[src/rtl/calc_pkg.sv]
// Shared types and constants for the calculator front-panel driver.
// The driver keys operands into a calculator through its switch/enter inputs.
package calc_pkg;

    localparam int C_DATA_WIDTH      = 16;
    localparam int C_OPCODE_WIDTH    = 2;
    localparam int C_CNT_WIDTH       = 16;
    localparam int C_DEBOUNCE_CYCLES = 10;

    typedef enum logic [2:0] {
        IDLE,
        SETUP,
        PRESS,
        RELEASE,
        RESP
    } state_t;

    typedef enum logic [1:0] {
        STEP_A,
        STEP_B,
        STEP_OP,
        STEP_WRAP
    } step_t;

    function automatic logic [C_DATA_WIDTH-1:0] step_value(
        input step_t                     step,
        input logic [C_DATA_WIDTH-1:0]   a,
        input logic [C_DATA_WIDTH-1:0]   b,
        input logic [C_OPCODE_WIDTH-1:0] op
    );
        logic [C_DATA_WIDTH-1:0] v;
        case (step)
            STEP_A:  v = a;
            STEP_B:  v = b;
            STEP_OP: v = {{(C_DATA_WIDTH-C_OPCODE_WIDTH){1'b0}}, op};
            default: v = '0;
        endcase
        return v;
    endfunction

endpackage

[src/rtl/calc_press_gen.sv]
// Phase timer: loads a cycle count on start, flags the final cycle of the phase.
// The count sits at zero when idle so o_done is high between phases.
module calc_press_gen
    import calc_pkg::*;
(
    input  logic                   clk,
    input  logic                   rst_n,
    input  logic                   i_start,
    input  logic [C_CNT_WIDTH-1:0] i_len,
    output logic                   o_done
);

    localparam logic [C_CNT_WIDTH-1:0] L_ONE = C_CNT_WIDTH'(1);

    logic [C_CNT_WIDTH-1:0] r_cnt;

    always_ff @(posedge clk or negedge rst_n) begin
        if (!rst_n) begin
            r_cnt <= '0;
        end else if (i_start) begin
            r_cnt <= i_len - L_ONE;
        end else if (r_cnt != '0) begin
            r_cnt <= r_cnt - L_ONE;
        end
    end

    assign o_done = (r_cnt == '0);

endmodule

[src/rtl/calc_driver.sv]
// Drives A, B, opcode and a wrap press into the calculator,
// then returns the captured display and flags over a valid/ready port.
module calc_driver
    import calc_pkg::*;
#(
    parameter int C_SETTLE_CYCLES  = 4,
    parameter int C_PRESS_CYCLES   = 16,
    parameter int C_RELEASE_CYCLES = 16
) (
    input  logic                      clk,
    input  logic                      rst_n,
    input  logic                      req_valid,
    output logic                      req_ready,
    input  logic [C_DATA_WIDTH-1:0]   req_a,
    input  logic [C_DATA_WIDTH-1:0]   req_b,
    input  logic [C_OPCODE_WIDTH-1:0] req_opcode,
    output logic [C_DATA_WIDTH-1:0]   value,
    output logic                      enter,
    output logic                      undo,
    input  logic [C_DATA_WIDTH-1:0]   display,
    input  logic [3:0]                flags,
    output logic                      rsp_valid,
    input  logic                      rsp_ready,
    output logic [C_DATA_WIDTH-1:0]   rsp_result,
    output logic [3:0]                rsp_flags,
    output logic                      busy
);

    localparam logic [C_CNT_WIDTH-1:0] L_SETTLE  = C_CNT_WIDTH'(C_SETTLE_CYCLES);
    localparam logic [C_CNT_WIDTH-1:0] L_PRESS   = C_CNT_WIDTH'(C_PRESS_CYCLES);
    localparam logic [C_CNT_WIDTH-1:0] L_RELEASE = C_CNT_WIDTH'(C_RELEASE_CYCLES);

    if (C_SETTLE_CYCLES < 2 || C_SETTLE_CYCLES >= 2**C_CNT_WIDTH) begin : g_bad_settle
        $error("C_SETTLE_CYCLES out of range");
    end
    if (C_PRESS_CYCLES <= C_DEBOUNCE_CYCLES || C_PRESS_CYCLES >= 2**C_CNT_WIDTH) begin : g_bad_press
        $error("C_PRESS_CYCLES must exceed the debouncer delay");
    end
    if (C_RELEASE_CYCLES <= C_DEBOUNCE_CYCLES || C_RELEASE_CYCLES >= 2**C_CNT_WIDTH) begin : g_bad_release
        $error("C_RELEASE_CYCLES must exceed the debouncer delay");
    end

    state_t                    r_state;
    step_t                     r_step;
    logic [C_DATA_WIDTH-1:0]   r_a;
    logic [C_DATA_WIDTH-1:0]   r_b;
    logic [C_OPCODE_WIDTH-1:0] r_op;
    logic [C_DATA_WIDTH-1:0]   r_value;
    logic                      r_enter;
    logic                      r_busy;
    logic                      r_req_ready;
    logic                      r_rsp_valid;
    logic [C_DATA_WIDTH-1:0]   r_rsp_result;
    logic [3:0]                r_rsp_flags;

    logic                      w_done;
    logic                      w_start;
    logic [C_CNT_WIDTH-1:0]    w_len;
    step_t                     w_step_nxt;

    assign w_step_nxt = step_t'(r_step + 2'd1);

    // Reload the timer on every phase transition with the next phase length.
    always_comb begin
        w_start = 1'b0;
        w_len   = L_SETTLE;
        case (r_state)
            IDLE: begin
                w_start = req_valid;
                w_len   = L_SETTLE;
            end
            SETUP: begin
                w_start = w_done;
                w_len   = L_PRESS;
            end
            PRESS: begin
                w_start = w_done;
                w_len   = L_RELEASE;
            end
            RELEASE: begin
                w_start = w_done && (r_step != STEP_WRAP);
                w_len   = L_SETTLE;
            end
            default: begin
                w_start = 1'b0;
                w_len   = L_SETTLE;
            end
        endcase
    end

    calc_press_gen u_press_gen (
        .clk     (clk),
        .rst_n   (rst_n),
        .i_start (w_start),
        .i_len   (w_len),
        .o_done  (w_done)
    );

    always_ff @(posedge clk or negedge rst_n) begin
        if (!rst_n) begin
            r_state      <= IDLE;
            r_step       <= STEP_A;
            r_a          <= '0;
            r_b          <= '0;
            r_op         <= '0;
            r_value      <= '0;
            r_enter      <= 1'b0;
            r_busy       <= 1'b0;
            r_req_ready  <= 1'b1;
            r_rsp_valid  <= 1'b0;
            r_rsp_result <= '0;
            r_rsp_flags  <= '0;
        end else begin
            case (r_state)
                IDLE: begin
                    if (req_valid) begin
                        r_a         <= req_a;
                        r_b         <= req_b;
                        r_op        <= req_opcode;
                        r_step      <= STEP_A;
                        r_value     <= req_a;
                        r_busy      <= 1'b1;
                        r_req_ready <= 1'b0;
                        r_state     <= SETUP;
                    end
                end
                SETUP: begin
                    if (w_done) begin
                        // Calculator still shows the result before the wrap press.
                        if (r_step == STEP_WRAP) begin
                            r_rsp_result <= display;
                            r_rsp_flags  <= flags;
                        end
                        r_enter <= 1'b1;
                        r_state <= PRESS;
                    end
                end
                PRESS: begin
                    if (w_done) begin
                        r_enter <= 1'b0;
                        r_state <= RELEASE;
                    end
                end
                RELEASE: begin
                    if (w_done) begin
                        if (r_step == STEP_WRAP) begin
                            r_value     <= '0;
                            r_rsp_valid <= 1'b1;
                            r_state     <= RESP;
                        end else begin
                            r_step  <= w_step_nxt;
                            r_value <= step_value(w_step_nxt, r_a, r_b, r_op);
                            r_state <= SETUP;
                        end
                    end
                end
                RESP: begin
                    if (rsp_ready) begin
                        r_rsp_valid <= 1'b0;
                        r_busy      <= 1'b0;
                        r_req_ready <= 1'b1;
                        r_step      <= STEP_A;
                        r_state     <= IDLE;
                    end
                end
                default: begin
                    r_state <= IDLE;
                end
            endcase
        end
    end

    assign req_ready  = r_req_ready;
    assign value      = r_value;
    assign enter      = r_enter;
    assign undo       = 1'b0;
    assign rsp_valid  = r_rsp_valid;
    assign rsp_result = r_rsp_result;
    assign rsp_flags  = r_rsp_flags;
    assign busy       = r_busy;

endmodule

[config.mk]
export PLATFORM = asap7
export DESIGN_NAME = calc_driver
export DESIGN_NICKNAME = d
export VERILOG_FILES = /design/src/rtl/calc_pkg.sv /design/src/rtl/calc_press_gen.sv /design/src/rtl/calc_driver.sv
export SDC_FILE = /design/constraint.sdc
export NUM_CORES = 1
export LEC_CHECK = 0
export BUFFER_PORTS_ARGS = -buffer_cell BUFx4_ASAP7_75t_R
export CORE_MARGIN = 1.2
export CORE_UTILIZATION = 40
export CORNER = WC
export CTS_CLUSTER_SIZE = 30
export DETAILED_ROUTE_END_ITERATION = 7
export HOLD_SLACK_MARGIN = 12.0
export PLACE_DENSITY = 0.67
export SLEW_MARGIN = 20
export SYNTH_ARGS = -nofsm -noshare
export SYNTH_HDL_FRONTEND = slang
export SYNTH_HIERARCHICAL = 1
export SYNTH_MINIMUM_KEEP_SIZE = 0
export SYNTH_SLANG_ARGS = --single-unit
[constraint.sdc]
# times in ps, capacitances in fF
create_clock -name clk -period 1405 [get_ports clk]
set_input_delay 70.25 -clock clk [delete_from_list [all_inputs] [get_ports clk]]
set_output_delay 70.25 -clock clk [all_outputs]
set_load 10 [all_outputs]
# After elaboration in Yosys (flattened, before gate mapping)
# Index checks and enable logic that the tools add are counted.
dict set report op_classes {
  add_sub_neg 3
  n_eq_ne 15
  mux 33
  n_reduce_logical 20
}
# cell n
set ops {}
lappend ops {{16-bit two-way mux} 5}
lappend ops {{16-bit case mux with 3 select lines} 1}
lappend ops {{16-bit case mux with 2 select lines} 1}
lappend ops {{3-bit two-way mux} 6}
lappend ops {{16-bit logical NOT} 1}
lappend ops {{16-bit nonzero test} 1}
lappend ops {{16-bit by 1-bit subtractor with 16-bit output, second input constant} 1}
lappend ops {{3-bit case mux with 5 select lines} 1}
lappend ops {{3-bit AND reduction} 4}
lappend ops {{2-bit inequality test, second input constant} 5}
lappend ops {{5-bit AND reduction} 2}
lappend ops {{2-bit nonzero test} 5}
lappend ops {{1-bit two-way mux} 8}
lappend ops {{2-bit two-way mux} 4}
lappend ops {{1-bit case mux with 2 select lines} 4}
lappend ops {{3-bit by 2-bit == test with 1-bit output, second input constant} 2}
lappend ops {{2-bit by 1-bit inequality test with 1-bit output, second input constant} 3}
lappend ops {{2-bit case mux with 3 select lines} 1}
lappend ops {{5-bit by 1-bit subtractor with 6-bit output, second input constant} 1}
lappend ops {{5-bit two-way mux} 1}
lappend ops {{2-bit == test, second input constant} 2}
lappend ops {{4-bit AND reduction} 1}
lappend ops {{3-bit by 1-bit == test with 1-bit output, second input constant} 1}
lappend ops {{3-bit == test, second input constant} 1}
lappend ops {{9 further kinds} 9}
dict set report word_totals {
  ff_bits 95
  inputBits 58
  wordCells 84
}

# Depth between registers and ports, before layout
# Gate-level depths: netlist (run 1).
dict set report logic_depth {
  word_depth 6
  ltp_mapped 13
  ltp_nobuf 12
}

# Cells and area by module
# Netlist (run 1), hierarchy kept.
# mod n_inst cells_each area_per_inst_um2
set by_module_without_submodules {}
lappend by_module_without_submodules {calc_driver 1 338 46.729}
lappend by_module_without_submodules {calc_press_gen 1 127 17.394}

# Worst setup path before layout (run 1)
# No wires, ideal clock.
dict set report synth_path {
  path_kind {register to register}
  start {reg u_press_gen.r_cnt[15]}
  end {reg u_press_gen.r_cnt[12]}
  setup_time_ps 34.3
  arrival_time_ps 724.7
  required_ps 1370.7
  path_slack_ps 646.0
  path_stages_with_launch 14
  synth_period_minus_slack_ps 759.0
  cell_sequence {DFFASRHQNx1 -> AND4x1 -> AND5x1 -> INVx1 -> OR5x1 -> INVx2 -> AO21x1 -> BUFx6f -> NOR2x1 -> AO21x1 -> AO221x1 -> OR4x1 -> XOR2x2 -> AO22x2}
}
dict set report synth_via {
  elab_chain_len 4
  elab_cells_between_ends 6
  classes_between {mux (2); reduce/logical (4)}
}
# item line_no
set synth_lines {}
lappend synth_lines {{from (decl)} calc_press_gen.sv:15} ;# logic [C_CNT_WIDTH-1:0] r_cnt;
lappend synth_lines {{from (signal assigned)} calc_press_gen.sv:21} ;# r_cnt <= i_len - L_ONE;
lappend synth_lines {{from (signal assigned)} calc_press_gen.sv:23} ;# r_cnt <= r_cnt - L_ONE;
lappend synth_lines {{16-bit logical NOT (*)} calc_press_gen.sv:27} ;# assign o_done = (r_cnt == '0);
lappend synth_lines {{net w_done} calc_driver.sv:56} ;# logic w_done;
lappend synth_lines {{1-bit logical AND} calc_driver.sv:81} ;# w_start = w_done && (r_step != STEP_WRAP);
lappend synth_lines {{1-bit case mux with 3 select lines (*)} calc_driver.sv:67} ;# case (r_state)
lappend synth_lines {{net w_start} calc_driver.sv:57} ;# logic w_start;
lappend synth_lines {{16-bit two-way mux or 2-bit nonzero test (tied branches)} -}
# The timed path passes the listed nets; every way through them passes the cells marked *.
# A chain may end at the register's enable or synchronous reset.

# Final worst setup path (run 1)
dict set report layout_path {
  start {reg u_press_gen.r_cnt[6]}
  end {reg u_press_gen.r_cnt[12]}
}
# Same word-level chain as after synthesis.

==> metrics, run 1 <==
worst clock skew=about 5.3 ps; Slowest Stage Delay on Critical Path=roughly 130 ps; synth top area cells=DFFASRHQNx1, AO21x1, NOR2x1; Register Area=between 20 and 30 um2; number of synthesized register bits=between 70 and 80; Initial Util=roughly two fifths; max cap viols=0; fin. max-slew vios=0; maximum number of pins on one net before global-route repair=57; Worst-Skew Late Latency=92 ps; fin nets=between 700 and 800; DR vias=approximately 4800; Avg Synthesized Cell Area=roughly 0.14 um2; Simple-Gate Fraction of Synth Area=a little under 20%; Setup-failing EPs final=0; worst setup path category=reg -> reg; pwr/cell area=3000 mW/mm2; post-layout min period=a little under 1000 ps; routed vias/inst=6.10; top layer in use=M5; dpl hpwl=about 950 um; Req. time, crit path=1469 ps; Mapped Area=64.1 um2; Site Rows=46; root buffer cell=BUFx4; min-delay src=req_b[9]; hold crit path type=in -> reg; P_leak=roughly 900 nW; First DRT Iteration DRCs=99; Worst R2R Path Depth=13; fill cell count=between 800 and 900; die width=15.1 um; Top delay family on crit path=simple AND/OR/NAND/NOR gates; RR Startpoint=u_press_gen/r_cnt[6]; Buffers on Ports=97; DIE AREA=227 um2; non-filler cells, final=just under 800; Slew @ Worst Pin=~220 ps; worst hold path depth=2; core area=156 um2; XOR/XNOR Fraction of Synth Area=about 3.8%; Area Growth Syn to Fin=30.1%; largest vdd supply drop=between 700 and 800 uV; Overflow after GRT=0; post-route clock period utilization=just under 70%; # H-tree levels=3; largest family of logic cells by synthesized area=compound AO/OA/AOI/OAI gates; buffers and inverters on the worst path=4; RePlAce Congestion=between 0.5 and 0.6; Remaining DRCs=0; clk sink count=just under 80; detailed-routing wirelength on M2=527 um; r2r setup slk=approximately 430 ps; Startpoint Class=flop; sequential fraction of the synthesis area=46.7%; complex-gate fraction of the synthesized area=around a fifth; cells along the critical path=AND4x1 > AND5x1 > INVx1 > OR5x1 > INVx2 > AO21x1 > BUFx2 > INVx1 > OR3x1 > AO211x2 > OR4x1 > XOR2x2 > AO22x2; setup tns final=0 ps; DRT Pass-1 Iters=2; Routed Antenna Nets=0; IO Count=99; Worst Hold Path EP=r_b[9]; total power=approximately 0.25 mW; Mapped Cells=465; fin util=between 50% and 60%; cell depth of the worst setup path=13; DR WL M3=just over 600 um; total CTS buffers=9; Worst R2R End=u_press_gen/r_cnt[12]; share of cells above drive strength 1=between 30% and 40%; endpoint type of the worst setup path=flop; Die Y=~15 um; main flop type after synthesis=DFFASRHQNx1; synth warn=33; Placed Cells=735; overall routed net length=roughly 1.3 mm; clock transition at the registers of the reported paths=34 ps; Final Hold Fails=0; Max Root-Sink Buffers=2; critical path fanouts, max=33; Synth cell types=37; Global Route Usage Sum=a little over 7%; Yosys top cell area share=46.7%; adder-cell share of the synthesized area=0%; first-pass GRT wire length=between 2 and 2.5 mm; # diodes=0; CTS tree=built; CP max-delay cell=INVx1; top cell type by total area after synthesis=DFFASRHQNx1; post-CTS setup buffers=0; FMAX=around 1000 MHz; status=complete, no violations; CP arrival=1040 ps; M4 WL post-DR=111 um; worst relative slew slack=between 30% and 40%; Wirelength per Cell=roughly 1.7 um; Post-synth ARST share=between 90% and 100%; vias in the first global route=4339; most used cell, CP=INVx1; RSZ-0062 raised after global routing=false; area of the multi-input gates=28.0 um2
final cells by class:
cell class | instances | share of cell area [%]
Sequential cell | 79 | 35.9
Multi-Input combinational cell | 284 | 33.5
Timing Repair Buffer | 140 | 15.8
Tie cell | 106 | 5.56
Inverter | 70 | 3.69
Tap cell | 92 | 3.22
Clock buffer | 15 | 2.19
Clock inverter | 1 | 0.105
synthesized netlist by cell type, types with 3 or more instances:
library cell and count:
OR3x1 15, AND2x2 16, NOR2x1 48, AND4x1 15
OR4x1 3, OA21x2 24, XOR2x2 4, XNOR2x2 9
NAND2x1 13, AO21x1 89, AO32x1 4, BUFx6f 10
DFFASRHQNx1 79, BUFx2 10, INVx1 69, BUFx3 8
AND3x1 7, OAI21x1 3, AO22x2 4, OR2x2 9
AOI22x1 4
cells in the final DEF (no fill, tap or decap), drive strengths merged:
cell type and count:
BUF 155, AO21 89, DFFASRHQN 79, TIEHI 79, INV 71, NOR2 49, TIELO 27, OA21 24
AND2 17, AND4 16, OR3 15, NAND2 15, XNOR2 11, OR2 9, AND3 7, AO22 5
XOR2 4, AO32 4, AOI22 4, OAI21 3, OR4 3, OA211 2, AND5 2, OR5 2
AOI21 1, AO211 1, AO221 1
sequential cells by signal, summed over array words and instances, names as in the netlist, 2 cells and up:
register / cells
value: 16
rsp_result: 16
rsp_flags: 4
u_press_gen/r_cnt: 16
r_state: 3
r_step: 2
r_b: 16
r_op: 2
how the worst max path moves through the flow:
stage | startpoint | end
after floorplan | u_press_gen/r_cnt[15] | u_press_gen/r_cnt[12]
after global placement | u_press_gen/r_cnt[15] | u_press_gen/r_cnt[12]
after detailed placement | u_press_gen/r_cnt[6] | u_press_gen/r_cnt[12]
after CTS | u_press_gen/r_cnt[6] | u_press_gen/r_cnt[12]
after global routing | u_press_gen/r_cnt[6] | u_press_gen/r_cnt[12]
final | u_press_gen/r_cnt[6] | u_press_gen/r_cnt[12]
routing by layer:
metal / global-route usage (%) / up-vias
M2: 16.8 / 2572
M1: - / 1865
M7: 0 / -
M3: 13.2 / 292
M4: 2.06 / 69
M6: 0 / 0
M5: 2.80 / 0
through the flow:
step / hold slack (ps) / setup WS (ps) / cell area [um2]
CTS: 12.2 / 438 / 81.0
finish: 18.5 / 429 / 83.4
floorplan: 27.4 / 646 / 68.6
global route: 12.1 / 398 / 83.4
global placement: 83.9 / 460 / 78.6
detailed placement: 85.7 / 438 / 78.9
power by group:
| part | internal [mW] | leakage, nW | switching (mW) |
|---|---|---|---|
| Sequential | 0.0710 | 177 | 0.0131 |
| Clock | 0.0187 | 33.2 | 0.0172 |
| Combinational | 0.0623 | 690 | 0.0670 |
timing repair:
item / 4_1_cts / 5_1_grt
hold endpoints to repair: 3 / 34
resized for setup: 0 / 0
hold buffers: 3 / 33
logic make-up after synthesis:
kind of cell | after synthesis
and+or+nand+nor | 135
AOI/OAI and AO/OA | 134
buffers and inverters | 99
DFF | 79
xor gates and xnor gates | 15
other | 3
Note: power is estimated with default switching activity, not from simulation.
==> run 2, diff against run 1 <==
ABC_AREA = 1   (was not set)
PLACE_DENSITY = 0.69   (was 0.67)
clock period = 890 ps   (was 1405 ps; I/O delays follow)
==> run 2 against run 1 <==
Die area up 12%. Register-to-register slack got worse by 250 ps. First-iteration DRC count rose by 1.0%. Largest cell class is now multi-input gates. Highest routed layer unchanged.
==> metrics, run 2 <==
Placed Cells=823 (+12%); # H-tree levels=3 (unchanged); endpoint type of the worst setup path=flop; worst hold path depth=3 (+1); M3 GRT Util=15.1% (+1.9 points); post-route clock period utilization=80.3% (+11 points); root buffer cell=BUFx4; Req. time, crit path=952 ps (-517 ps); r2r setup slk=175 ps (-254 ps); core area=178 um2 (+14%); Site Rows=49 (+6.5%); Worst Hold Path EP=rsp_result[0]; Worst R2R End=u_press_gen/r_cnt[14]; min-delay src=display[0]; clock transition at the registers of the reported paths=35 ps (about the same); RSZ-0062 raised after global routing=false; P_leak=997 nW (+11%); Synth cell types=28 (-24%); maximum number of pins on one net before global-route repair=38 (-33%); IO Count=99 (unchanged); Global Route Usage Sum=7.48% (+0.40 points); Area Growth Syn to Fin=31.5%; sequential fraction of the synthesis area=41.0% (-5.7 points); Post-synth top cells=NOR2x1, DFFASRHQNx1, INVx1; post-CTS sizing=0 (unchanged); Overflow after GRT=0 (unchanged); Initial Util=41.0% (about the same); Routed Antenna Nets=0 (unchanged); DR vias=5379 (+12%); status=complete, no violations; main flop type after synthesis=DFFASRHQNx1; CP arrival=776 ps (-263 ps); Yosys top cell area share=41.0% (-5.7 points); RePlAce Congestion=0.556 (-0.48%); setup slack after layout=175 ps (-254 ps); DRT Pass-1 Iters=2 (unchanged); M2 Usage GRT=17.0% (+0.26 points); DP Worst Slack=121 ps (-318 ps); first-pass GRT wire length=2.45 mm (+16%); share of cells above drive strength 1=29.9% (-3.3 points); max cap viols=0 (unchanged); Remaining DRCs=0 (unchanged); fin. max-slew vios=0 (unchanged); clk sink count=79 (unchanged); most frequent cells in the layout=NOR2x1, BUFx4, BUFx2; top cell type by total area after synthesis=DFFASRHQNx1; M4 Track Usage GR=1.78% (-0.28 points); RR Startpoint=r_state[1]; Final Hold Fails=0 (unchanged); non-filler cells, final=917 (+17%); synth top area cells=DFFASRHQNx1, NOR2x1, AO21x1; overall routed net length=1.53 mm (+18%); worst clock skew=6.04 ps (+0.759 ps); setup tns final=0 ps (unchanged); Post-synth ARST share=100% (unchanged); fin nets=872 (+17%); worst relative slew slack=28.6% (-2.3 points); Mapped Area=73.0 um2 (+14%); Avg Synthesized Cell Area=0.134 um2 (-2.5%); commonest non-fill, non-tap cell in the layout=NOR2x1; # diodes=0 (unchanged); most used routing layer=M2; largest vdd supply drop=1180 uV (+51%); CTS tree=built; Mapped Cells=543 (+17%); pwr/cell area=4640 mW/mm2 (+55%); Wirelength per Cell=1.67 um (+0.96%); number of synthesized register bits=79 (unchanged); Max Root-Sink Buffers=2 (unchanged); post-layout min period=715 ps (-261 ps); total CTS buffers=9 (unchanged); vias in the first global route=5104 (+18%); Die Y=15.9 um (+5.6%); die width=15.9 um (+5.6%); Startpoint Class=flop; FMAX=1400 MHz (+37%); top-count cell post-synth=NOR2x1; worst setup path category=reg -> reg; Slew @ Worst Pin=228 ps (+7.51 ps); First DRT Iteration DRCs=100 (+1.0%); Worst-Skew Late Latency=93 ps (about the same); hold crit path type=in -> reg; DIE AREA=253 um2 (+12%); critical path fanouts, max=22 (-33%); synth warn=33 (unchanged); dpl hpwl=1.16 mm (+22%); Setup-failing EPs final=0 (unchanged); Buffers on Ports=97 (unchanged); Worst R2R Path Depth=13 (unchanged); routed vias/inst=5.87 (-3.8%)
[run 2: cell types whose count changed after synthesis, moves of 14 or more]
| cell | change |
|---|---|
| NOR2x1 | +68 |
| AOI21x1 | +37 |
| AO21x1 | -31 |
| NAND2x1 | +29 |
| OAI21x1 | +25 |
| OA21x2 | -14 |
[run 2: stage by stage]
step	total power, mW	util (%)	hold WS, ps	cell area, um2
2_1_floorplan	0.346	-	1.66	77.3
3_3_place_gp	0.379	49.3	85.3	87.8
3_5_place_dp	0.381	49.5	86.3	88.0
4_1_cts	0.442	52.8	13.0	94.0
5_1_grt	0.463	54.0	11.9	96.0
6_report	0.445	54.0	17.8	96.0
[run 2: repair_timing]
| item | in CTS | in global routing |
|---|---|---|
| setup buffers | 0 | 0 |
| endpoints found under the hold margin | 97 | 19 |
| hold buffers | 55 | 19 |
[run 2: worst max-delay path by stage]
stage	start	endpoint	slack, ps	cells after the start
after floorplan	r_state[0]	u_press_gen/r_cnt[7]	260	14
after global placement	r_state[1]	u_press_gen/r_cnt[15]	141	12
after detailed placement	r_state[1]	u_press_gen/r_cnt[14]	121	12
after CTS	r_state[1]	u_press_gen/r_cnt[14]	116	12
after global routing	r_state[1]	u_press_gen/r_cnt[14]	148	13
final	r_state[1]	u_press_gen/r_cnt[14]	175	13
[run 2: power by group]
part           internal [mW]  total (mW)  switching [mW]
clock                 0.0309      0.0581          0.0271
sequential             0.110       0.133          0.0226
combinational          0.100       0.255           0.154
total                  0.241       0.445           0.203
[run 2: cell type report]
type                            count  area, um2
Tie cell                          102       4.46
Inverter                           67       2.95
Tap cell                           98       2.86
Sequential cell                    79       29.9
Clock buffer                       15       1.90
Fill cell                         908       81.9
Clock inverter                      1     0.0875
Timing Repair Buffer              186       17.0
Multi-Input combinational cell    369       36.8
[run 2: routing by layer]
metal  up-vias  wire (um)
M2        2888        576
M1        2165          -
M3         256        756
M4          70        126
M7           -          0
M6           0          0
M5           0         74
[run 2: kinds of logic after synthesis]
logic type	after synthesis	synth area share [%]
buffers and inverters	92	8.35
AOI/OAI and AO/OA	136	19.4
and+or+nand+nor	232	30.9
DFF	79	41.0
other	3	0.180
xor gates and xnor gates	1	0.240
[run 2: worst max-delay path: stages, from the launching register on]
cell         delay (ps)
DFFASRHQNx1         140
NAND2x1              82
NAND2x1              29
NOR2x1               52
NAND2x1              42
NAND2x1              52
BUFx4f               51
BUFx6f               51
OAI21x1              38
NOR2x1               51
NAND2x1              26
NOR2x1               22
NAND3x1              18
AOI21x1              20
